[src/rtl/pid_pkg.sv]
// Shared encodings, default widths and clamp/saturate helpers for the
// multi-channel PID controller.
package pid_pkg;

   typedef enum logic [1:0] {
      CFG_KP   = 2'd0,
      CFG_KI   = 2'd1,
      CFG_KD   = 2'd2,
      CFG_ILIM = 2'd3
   } cfg_sel_e;

   localparam int DEF_DW     = 16;
   localparam int DEF_ACCW   = 48;
   localparam int DEF_GSHIFT = 4;

   // Helpers work on a 64-bit signed container, so operand widths must not exceed 64.
   typedef logic signed [63:0] wide_t;

   function automatic wide_t clamp(input wide_t v, input wide_t lo, input wide_t hi);
      if (v < lo) return lo;
      if (v > hi) return hi;
      return v;
   endfunction

   function automatic wide_t sat_hi(input int w);
      return (wide_t'(1) <<< (w - 1)) - wide_t'(1);
   endfunction

   function automatic wide_t sat_lo(input int w);
      return -(wide_t'(1) <<< (w - 1));
   endfunction

   function automatic wide_t saturate(input wide_t v, input int w);
      return clamp(v, sat_lo(w), sat_hi(w));
   endfunction

endpackage

[src/rtl/pid_sat_clamp.sv]
// Combinational signed clamp of val into [lo, hi]; flag is set whenever the
// value had to be moved. Result may be narrower than the input.
module pid_sat_clamp
   import pid_pkg::*;
#(
   parameter int W  = DEF_ACCW,
   parameter int OW = W
) (
   input  logic signed [W-1:0]  val,
   input  logic signed [W-1:0]  lo,
   input  logic signed [W-1:0]  hi,
   output logic signed [OW-1:0] res,
   output logic                 flag
);

   wide_t val_w;
   wide_t r;

   assign val_w = wide_t'(val);
   assign r     = clamp(val_w, wide_t'(lo), wide_t'(hi));
   assign res   = r[OW-1:0];
   assign flag  = (r != val_w);

endmodule

[src/rtl/pid_mc_controller.sv]
// Multi-channel PID controller: per-channel gains and integrator state, a
// 3-stage capture/multiply/accumulate pipeline, and a same-channel hazard stall.
module pid_mc_controller
   import pid_pkg::*;
#(
   parameter int  DW     = DEF_DW,
   parameter int  NCH    = 4,
   parameter int  GSHIFT = DEF_GSHIFT,
   parameter int  ACCW   = DEF_ACCW,
   localparam int CW     = (NCH > 1) ? $clog2(NCH) : 1
) (
   input  logic                 clk,
   input  logic                 rst,
   input  logic                 in_valid,
   output logic                 in_ready,
   input  logic [CW-1:0]        in_ch,
   input  logic signed [DW-1:0] error_in,
   input  logic                 cfg_we,
   input  logic [CW-1:0]        cfg_ch,
   input  logic [1:0]           cfg_sel,
   input  logic [DW-1:0]        cfg_data,
   input  logic [NCH-1:0]       clr_int,
   output logic                 out_valid,
   output logic [CW-1:0]        out_ch,
   output logic signed [DW-1:0] control_out,
   output logic                 sat_flag
);

   localparam int STAGES = 3;
   localparam logic signed [ACCW-1:0] OUT_HI = ACCW'(sat_hi(DW));
   localparam logic signed [ACCW-1:0] OUT_LO = ACCW'(sat_lo(DW));

   logic signed [DW-1:0]   kp [NCH];
   logic signed [DW-1:0]   ki [NCH];
   logic signed [DW-1:0]   kd [NCH];
   logic [DW-1:0]          ilim [NCH];
   logic signed [ACCW-1:0] integ [NCH];
   logic signed [DW-1:0]   last_err [NCH];

   logic [STAGES:1] vld_pipe;
   logic            accept;
   logic            hazard;

   logic [CW-1:0]          s1_ch;
   logic signed [DW-1:0]   s1_err, s1_kp, s1_ki, s1_kd, s1_last;
   logic [DW-1:0]          s1_ilim;
   logic signed [ACCW-1:0] s1_int;
   logic signed [DW:0]     diff;

   logic [CW-1:0]          s2_ch;
   logic signed [DW-1:0]   s2_err;
   logic signed [2*DW-1:0] s2_p, s2_i;
   logic signed [2*DW:0]   s2_d;
   logic [DW-1:0]          s2_ilim;
   logic signed [ACCW-1:0] s2_int;

   logic signed [ACCW-1:0] p_t, i_t, d_t, int_sum, ilim_pos, ilim_neg, new_int, sum;
   logic signed [DW-1:0]   sat_val;
   logic                   int_flag, out_flag;

   // A same-channel sample in S1/S2 has not yet written its state back.
   assign hazard    = (vld_pipe[1] && (s1_ch == in_ch)) || (vld_pipe[2] && (s2_ch == in_ch));
   assign in_ready  = !rst && (!in_valid || !hazard);
   assign accept    = in_valid && in_ready;
   assign out_valid = vld_pipe[STAGES];

   // Configuration, write-back and clears; a clear wins over a same-edge write-back.
   always_ff @(posedge clk) begin
      if (rst) begin
         for (int c = 0; c < NCH; c++) begin
            kp[c]       <= '0;
            ki[c]       <= '0;
            kd[c]       <= '0;
            ilim[c]     <= '0;
            integ[c]    <= '0;
            last_err[c] <= '0;
         end
      end else begin
         if (cfg_we) begin
            case (cfg_sel_e'(cfg_sel))
               CFG_KP:   kp[cfg_ch]   <= $signed(cfg_data);
               CFG_KI:   ki[cfg_ch]   <= $signed(cfg_data);
               CFG_KD:   kd[cfg_ch]   <= $signed(cfg_data);
               CFG_ILIM: ilim[cfg_ch] <= cfg_data;
            endcase
         end
         if (vld_pipe[2]) begin
            integ[s2_ch]    <= new_int;
            last_err[s2_ch] <= s2_err;
         end
         for (int c = 0; c < NCH; c++) begin
            if (clr_int[c]) begin
               integ[c]    <= '0;
               last_err[c] <= '0;
            end
         end
      end
   end

   always_ff @(posedge clk) begin
      if (rst) vld_pipe <= '0;
      else     vld_pipe <= {vld_pipe[STAGES-1:1], accept};
   end

   assign diff = (DW+1)'(s1_err) - (DW+1)'(s1_last);

   // Pipeline data carries no reset; the valid bits qualify it.
   always_ff @(posedge clk) begin
      if (accept) begin
         s1_ch   <= in_ch;
         s1_err  <= error_in;
         s1_kp   <= kp[in_ch];
         s1_ki   <= ki[in_ch];
         s1_kd   <= kd[in_ch];
         s1_ilim <= ilim[in_ch];
         s1_int  <= clr_int[in_ch] ? '0 : integ[in_ch];
         s1_last <= clr_int[in_ch] ? '0 : last_err[in_ch];
      end
      if (vld_pipe[1]) begin
         s2_ch   <= s1_ch;
         s2_err  <= s1_err;
         s2_p    <= (2*DW)'(s1_err) * (2*DW)'(s1_kp);
         s2_i    <= (2*DW)'(s1_err) * (2*DW)'(s1_ki);
         s2_d    <= (2*DW+1)'(diff) * (2*DW+1)'(s1_kd);
         s2_ilim <= s1_ilim;
         s2_int  <= s1_int;
      end
   end

   assign p_t      = ACCW'(s2_p) >>> GSHIFT;
   assign i_t      = ACCW'(s2_i) >>> GSHIFT;
   assign d_t      = ACCW'(s2_d) >>> GSHIFT;
   assign int_sum  = s2_int + i_t;
   assign ilim_pos = ACCW'(s2_ilim);
   assign ilim_neg = -ilim_pos;

   pid_sat_clamp #(.W(ACCW), .OW(ACCW)) u_int_clamp (
      .val  (int_sum),
      .lo   (ilim_neg),
      .hi   (ilim_pos),
      .res  (new_int),
      .flag (int_flag)
   );

   assign sum = p_t + new_int + d_t;

   pid_sat_clamp #(.W(ACCW), .OW(DW)) u_out_sat (
      .val  (sum),
      .lo   (OUT_LO),
      .hi   (OUT_HI),
      .res  (sat_val),
      .flag (out_flag)
   );

   always_ff @(posedge clk) begin
      if (rst) begin
         out_ch      <= '0;
         control_out <= '0;
         sat_flag    <= 1'b0;
      end else if (vld_pipe[2]) begin
         out_ch      <= s2_ch;
         control_out <= sat_val;
         sat_flag    <= int_flag | out_flag;
      end
   end

endmodule
[config.mk]
export PLATFORM = asap7
export DESIGN_NAME = pid_mc_controller
export DESIGN_NICKNAME = d
export VERILOG_FILES = /design/src/rtl/pid_pkg.sv /design/src/rtl/pid_sat_clamp.sv /design/src/rtl/pid_mc_controller.sv
export SDC_FILE = /design/constraint.sdc
export NUM_CORES = 2
export LEC_CHECK = 0
export BUFFER_PORTS_ARGS = -buffer_cell BUFx4_ASAP7_75t_R
export CORE_MARGIN = 2.5
export CORE_UTILIZATION = 45
export CORNER = TC
export DETAILED_ROUTE_END_ITERATION = 12
export PLACE_DENSITY = 0.61
export SLEW_MARGIN = 20
export SYNTH_ARGS = -nofsm -noshare
export SYNTH_HDL_FRONTEND = slang
export SYNTH_HIERARCHICAL = 1
export SYNTH_MINIMUM_KEEP_SIZE = 0
export SYNTH_SLANG_ARGS = --single-unit
[constraint.sdc]
# times in ps, capacitances in fF
create_clock -name clk -period 2420 [get_ports clk]
set_input_delay 484 -clock clk [delete_from_list [all_inputs] [get_ports clk]]
set_output_delay 484 -clock clk [all_outputs]
set_load 10 [all_outputs]
After elaboration in Yosys (flattened, before gate mapping)
Memories as Yosys holds them, arrays and structs flattened. A register that Yosys moved wholly into a read port is not among the register bits.
Cells that the tools add are included.
{"block": "totals", "regBits": 219, "word_cells": 163, "mem_count": 6, "mem_bits_rw": 512, "out_inout_bits": 21, "inputBits": 46}
{"block": "op_classes", "muxes": 69, "bitwise": 33, "eq_ne": 15, "n_reduce_logical": 14, "mul": 3, "order_cmp": 5, "addsub": 5}
{"memory": "integ", "depth": 4, "word_bits": 48, "rd": 1, "rd_ports_with_merged_regs": 1, "wr": 5, "line": "pid_mc_controller.sv:37", "rtl": "logic signed [ACCW-1:0] integ [NCH];"}
{"memory": "ilim", "depth": 4, "word_bits": 16, "rd": 1, "rd_ports_with_merged_regs": 1, "wr": 4, "line": "pid_mc_controller.sv:36", "rtl": "logic [DW-1:0] ilim [NCH];"}
{"memory": "kd", "depth": 4, "word_bits": 16, "rd": 1, "rd_ports_with_merged_regs": 1, "wr": 4, "line": "pid_mc_controller.sv:35", "rtl": "logic signed [DW-1:0] kd [NCH];"}
{"memory": "ki", "depth": 4, "word_bits": 16, "rd": 1, "rd_ports_with_merged_regs": 1, "wr": 4, "line": "pid_mc_controller.sv:34", "rtl": "logic signed [DW-1:0] ki [NCH];"}
{"memory": "kp", "depth": 4, "word_bits": 16, "rd": 1, "rd_ports_with_merged_regs": 1, "wr": 4, "line": "pid_mc_controller.sv:33", "rtl": "logic signed [DW-1:0] kp [NCH];"}
{"memory": "last_err", "depth": 4, "word_bits": 16, "rd": 1, "rd_ports_with_merged_regs": 1, "wr": 5, "line": "pid_mc_controller.sv:38", "rtl": "logic signed [DW-1:0] last_err [NCH];"}
{"cell": "64-bit 2-to-1 mux", "n": 8}
{"cell": "48-bit 2-to-1 mux", "n": 4}
{"cell": "16-bit 2-to-1 mux", "n": 8}
{"cell": "64-bit by 48-bit != test with 1-bit output", "n": 2}
{"cell": "16-bit by 16-bit multiplier with 32-bit output", "n": 2}
{"cell": "16-bit OR reduction", "n": 4}
{"cell": "28-bit by 48-bit adder with 48-bit output", "n": 1}
{"cell": "48-bit by 28-bit adder with 48-bit output", "n": 1}
{"cell": "48-bit by 29-bit adder with 48-bit output", "n": 1}
{"cell": "48-bit by 16-bit greater-than comparator with 1-bit output, second input constant", "n": 1}
{"cell": "48-bit by 17-bit greater-than comparator with 1-bit output", "n": 1}
{"cell": "48-bit by 16-bit < comparator with 1-bit output, second input constant", "n": 1}
{"cell": "48-bit < comparator", "n": 1}
{"cell": "16-bit negation with 48-bit output", "n": 1}
{"cell": "1-bit 2-to-1 mux", "n": 44}
{"cell": "17-bit by 16-bit multiplier with 33-bit output", "n": 1}
{"cell": "2-bit equality test, second input constant", "n": 10}
{"cell": "16-bit by 16-bit subtractor with 17-bit output", "n": 1}
{"cell": "1-bit bitwise AND", "n": 16}
{"cell": "1-bit OR", "n": 9}
{"cell": "2-bit 2-to-1 mux", "n": 4}
{"cell": "1-bit NOT", "n": 8}
{"cell": "2-bit equality test", "n": 2}
{"cell": "1-bit logical AND", "n": 4}
{"cell": "6 further kinds", "n": 9}

Longest topological paths before layout
{"block": "depth", "word_depth": 15, "ltp_mapped": 79, "ltp_nobuf": 74}

Hierarchy
The synthesis kept the hierarchy.
{"mod": "pid_mc_controller", "area_per_inst_um2": 1037.732, "seq_area_each_um2": 246.985, "instances": 1, "cells_per_inst": 8708}
{"mod": "pid_sat_clamp at u_int_clamp", "area_per_inst_um2": 73.950, "seq_area_each_um2": 0.000, "instances": 1, "cells_per_inst": 729}
{"mod": "pid_sat_clamp at u_out_sat", "area_per_inst_um2": 53.202, "seq_area_each_um2": 0.000, "instances": 1, "cells_per_inst": 488}

Least setup slack after synthesis
OpenSTA, ideal clock, no wires.
{"block": "synth_timing", "kind": "reg2reg", "from": "register s2_int[0]", "to": "register sat_flag", "t_required_ps": 2413.2, "setup_ps": 6.8, "t_arrival_ps": 2295.8, "slack_ps": 117.4, "path_stages_with_launch": 77, "path_buffers": 4, "synth_period_minus_slack_ps": 2302.6, "cell_sequence": "DFFHQNx1 > OR2x2 > INVx1 > FAx1 > MAJx2 > MAJx2 > INVx1 > FAx1 > INVx1 > FAx1 > MAJx2 > MAJx2 > OA21x2 > OA31x2 > OA21x2 > OA31x2 > OR4x1 > AND2x2 > (+41 left out) > OA21x2 > OA21x2 > OA21x2 > AO22x1 > OA21x2 > XNOR2x2 > XOR2x2 > OR4x1 > OR2x2 > OR3x1 > OA31x2 > OA31x2 > OR4x2 > OA211x2 > OR5x1 > OR5x1 > OR3x1 > OA211x2"}
{"block": "synth_via", "elab_chain_len": 15, "word_cells_on_any_way": 22, "cone_classes": "add/sub (3); order compare (4); eq/ne (2); mux (12); bitwise (1)"}
{"item": "start, declared", "line": "pid_mc_controller.sv:55", "rtl": "logic signed [ACCW-1:0] s2_int;"}
{"item": "start signal, assigned", "line": "pid_mc_controller.sv:126", "rtl": "s2_int <= s1_int;"}
{"item": "48-bit by 28-bit adder with 48-bit output *", "line": "pid_mc_controller.sv:133", "rtl": "assign int_sum = s2_int + i_t;"}
{"item": "net int_sum[46]", "line": "pid_mc_controller.sv:57", "rtl": "logic signed [ACCW-1:0] p_t, i_t, d_t, int_sum, ilim_pos, ilim_neg, new_int, sum;"}
{"item": "48-bit by 17-bit greater-than comparator with 1-bit output", "line": "pid_pkg.sv:21", "rtl": "if (v > hi) return hi;"}
{"item": "1-bit 2-to-1 mux (2 in series)", "line": "pid_pkg.sv:21"}
{"item": "64-bit 2-to-1 mux", "line": "pid_pkg.sv:22", "rtl": "return v;"}
{"item": "64-bit 2-to-1 mux *", "line": "pid_pkg.sv:21"}
{"item": "net new_int[1]", "line": "pid_mc_controller.sv:57"}
{"item": "28-bit by 48-bit adder with 48-bit output *", "line": "pid_mc_controller.sv:145", "rtl": "assign sum = p_t + new_int + d_t;"}
{"item": "48-bit by 29-bit adder with 48-bit output *", "line": "pid_mc_controller.sv:145"}
{"item": "net sum[44]", "line": "pid_mc_controller.sv:57"}
{"item": "48-bit by 16-bit greater-than comparator with 1-bit output", "line": "pid_pkg.sv:21"}
{"item": "1-bit 2-to-1 mux (2 in series)", "line": "pid_pkg.sv:21"}
{"item": "64-bit 2-to-1 mux", "line": "pid_pkg.sv:22"}
{"item": "64-bit 2-to-1 mux", "line": "pid_pkg.sv:21"}
{"item": "64-bit by 48-bit != test with 1-bit output *", "line": "pid_sat_clamp.sv:22", "rtl": "assign flag = (r != val_w);"}
{"item": "net out_flag", "line": "pid_mc_controller.sv:59", "rtl": "logic int_flag, out_flag;"}
{"item": "1-bit OR *", "line": "pid_mc_controller.sv:163", "rtl": "sat_flag <= int_flag | out_flag;"}
{"item": "end signal, assigned", "line": "pid_mc_controller.sv:163"}
{"item": "end, declared", "line": "pid_mc_controller.sv:26", "rtl": "output logic sat_flag"}
Mark *: on every way through the listed nets, which the timed path passes. The rest lies on a longest branch. The select of a mux whose other input is x is not followed.
A chain may end at the register's enable or synchronous reset.

Worst setup path in the final report
Same ends and word-level chain as after synthesis.

==> flow_metrics.py <==
metrics = {
    "status": {
        "outcome": "complete, no violations",
    },
    "die": {
        "row_count": 187,
        "die_width_um": 55.9,
        "die_area_um2": 3120,
        "ioPinCount": 67,
        "start_util_pct": 45.4,
        "die_h_um": 55.9,
        "core_um2": 2570,
    },
    "timing": {
        "hold_viol_final": 0,
        "period_minus_slack_ps": 2335,
        "slew_headroom_pct": 18.7,
        "fin_crit_sh_pct": 96.5,
        "finClkSkew_ps": 16.1,
        "worst_pin_slew_ps": 260,
        "clock.fmax_mhz": 428,
        "setup_violations": 0,
        "rsz0062_at_grt": "false",
        "fin_setup_tns_ps": 0,
        "timing_max_transition_violations_final": 0,
    },
    "yosys": {
        "netlist_top_cells_count": "2,052 x INVx1, 847 x DFFHQNx1, 778 x FAx1",
        "synth-seq-cells": 847,
        "yosys.cell_count.top_type": "INVx1",
        "yosysTopAreaCellShare_pct": 21.2,
        "ys_warn_count": 34,
        "yosysTopAreaCell": "DFFHQNx1",
        "syn_inst": 9925,
        "seq_area_frac_synth_pct": 21.2,
        "synth_cell_type_count": 50,
        "netlist_top_cells_area": "DFFHQNx1 21%, FAx1 14%, INVx1 7.7%",
        "syn_area_um2": 1160,
        "synthArstFlopShare_pct": 0,
        "synth.avg_cell_area_um2": 0.117,
        "synth_ff_type": "DFFHQNx1",
    },
    "global_routing": {
        "grt_pass1_vias": 73600,
        "track_usage_pct": 10.5,
        "grt_overflow_total": 0,
        "grt_max_degree": 119,
        "grt_pass1_wl_mm": 42.3,
    },
    "finish": {
        "final.fill_count": 13300,
        "layout.area.seq_um2": 247,
        "drive_gt1_share_pct": 29.0,
        "final_nets": 10700,
        "diodes": 0,
        "multiInputGateArea_um2": 782,
        "syn_to_final_growth_pct": 2.81,
    },
    "routing": {
        "wire_per_inst_um": 2.67,
        "ant_nets": 0,
        "totalWireLength_mm": 28.1,
        "vias_per_cell": 7.74,
        "vias": 81400,
        "drc": 0,
        "drt_iter0_drc": 1949,
        "first_pass_iters": 5,
    },
    "cts": {
        "cts_tree": "done",
        "insertion_delay_ps": 103,
        "path_clk_slew_ps": 17,
        "cts_hold_buf": 0,
        "numCtsBuffers": 47,
        "cts_root_buf": "BUFx16f",
        "cts.sink_count": 847,
        "ctsLongestPathBuffers": 3,
        "htreeDepth": 2,
    },
    "placement": {
        "place.gp.congestion": 0.615,
        "io_buffers": 66,
        "hpwl_mm": 21.3,
    },
    "critical_path": {
        "critPathSlowestCell": "FAx1",
        "critPathLaunchType": "flop",
        "crit_fanout": 24,
        "endpoint_kind": "flop",
        "required_ps": 2508,
        "cp_slowest_stage_delay_ps": 90,
        "worst_r2r_path_depth": 72,
        "r2r_slack_ps": 85,
        "worst_ep_arrival_time_ps": 2423,
        "crit_type": "reg -> reg",
    },
    "hold_path": {
        "min_path_type": "reg -> reg",
        "hold_depth": 1,
    },
    "run": {
        "cap_violations": 0,
    },
}
## final timing paths
kind	startpoint	to
max reg2reg	s2_int[0]	sat_flag
max	s2_int[0]	sat_flag
min reg2reg	last_err[0][3]	last_err[0][3]
min	last_err[0][3]	last_err[0][3]
## cell families after synthesis
kind of cell             Yosys count  share of synthesized area, %
buffers and inverters           2680                          11.7
adder cells (fa/ha/maj)          981                          15.9
AND/OR/NAND/NOR                 2402                          18.4
other                              2                       0.00751
flip-flops                       847                          21.2
AO/OA/AOI/OAI                   2252                          22.3
XOR/XNOR                         761                          10.5
## final cells by class
| cell class | instances | share of cell area, % |
|---|---|---|
| multi-input combinational | 6396 | 65.3 |
| tie | 388 | 1.42 |
| sequential | 847 | 20.6 |
| clock inverter | 14 | 0.207 |
| timing repair buffer | 181 | 1.59 |
| tap | 563 | 1.37 |
| inverter | 2053 | 7.51 |
| clock buffer | 71 | 1.99 |
## registers in the layout, indices dropped and copies added (netlist names), 28 cells and up
| register | flops |
|---|---|
| integ | 192 |
| ilim | 64 |
| kd | 64 |
| ki | 64 |
| kp | 64 |
| last_err | 64 |
| s1_int | 48 |
| s2_int | 48 |
| s2_d | 29 |
| s2_i | 28 |
| s2_p | 28 |
## what timing repair did
action	in CTS	in global routing
setup buffers	0	2
endpoints found under the setup margin	0	1
resized for setup	0	0
## layer usage
metal  wire [um]  GRT usage, %  vias to the layer above
M1             -             -                    29600
M2         11000          25.9                    47000
M3         13900          21.8                     4561
M4          2730          1.97                      259
M5           486          1.26                        8
M6             8             0                        2
M7            14        0.0473                        -
## cell usage in the layout, fill, tap and decap left out, types with 18 or more instances in the layout
master    Yosys  final
DFFHQNx1    847    829
AND4x1       53     53
INVx1      2052   2048
OA21x2      519    519
OA31x2       21     21
NAND2x1     510    510
OR4x1        57     57
AO32x1       89     89
AND2x2      434    434
AO21x1      460    459
BUFx4         0     64
TIEHIx1       1    124
MAJx2       203    203
AO221x1      91     91
OAI21x1     149    149
AO31x2       18     18
XNOR2x2     481    481
AO22x1      240    240
XOR2x2      266    266
OA211x2     397    397
OR5x1        22     22
OR3x1       170    170
TIELOx1       1    264
OR2x2       213    213
NOR2x1      732    732
BUFx3         6     91
BUFx24        0     46
AND3x1      182    182
OAI22x1     102    102
FAx1        778    778
AOI21x1      88     88
## critical path: cells and delay by family, from the launching register on
kind / cells / cell delay (ps)
compound gates: 23 / 717
xor+xnor: 3 / 102
simple gates: 16 / 570
fa+ha+maj: 20 / 658
buf+inv: 10 / 199
flops: 1 / 61
## per-stage QoR
stage	area (um2)	worst slack (ps)	hold WS (ps)	std cells	utilization, %
5_1_grt	1200	15.7	54.1	10500	46.7
2_1_floorplan	1180	117	51.4	10300	-
6_report	1200	85.1	52.7	10500	46.7
3_5_place_dp	1170	91.3	52.5	10400	45.5
3_3_place_gp	1170	92.5	52.6	10400	45.5
4_1_cts	1190	79.4	53.1	10500	46.6
Power is not shown: default switching activity piles up to over one toggle a cycle in this logic, so the estimate is an artifact.
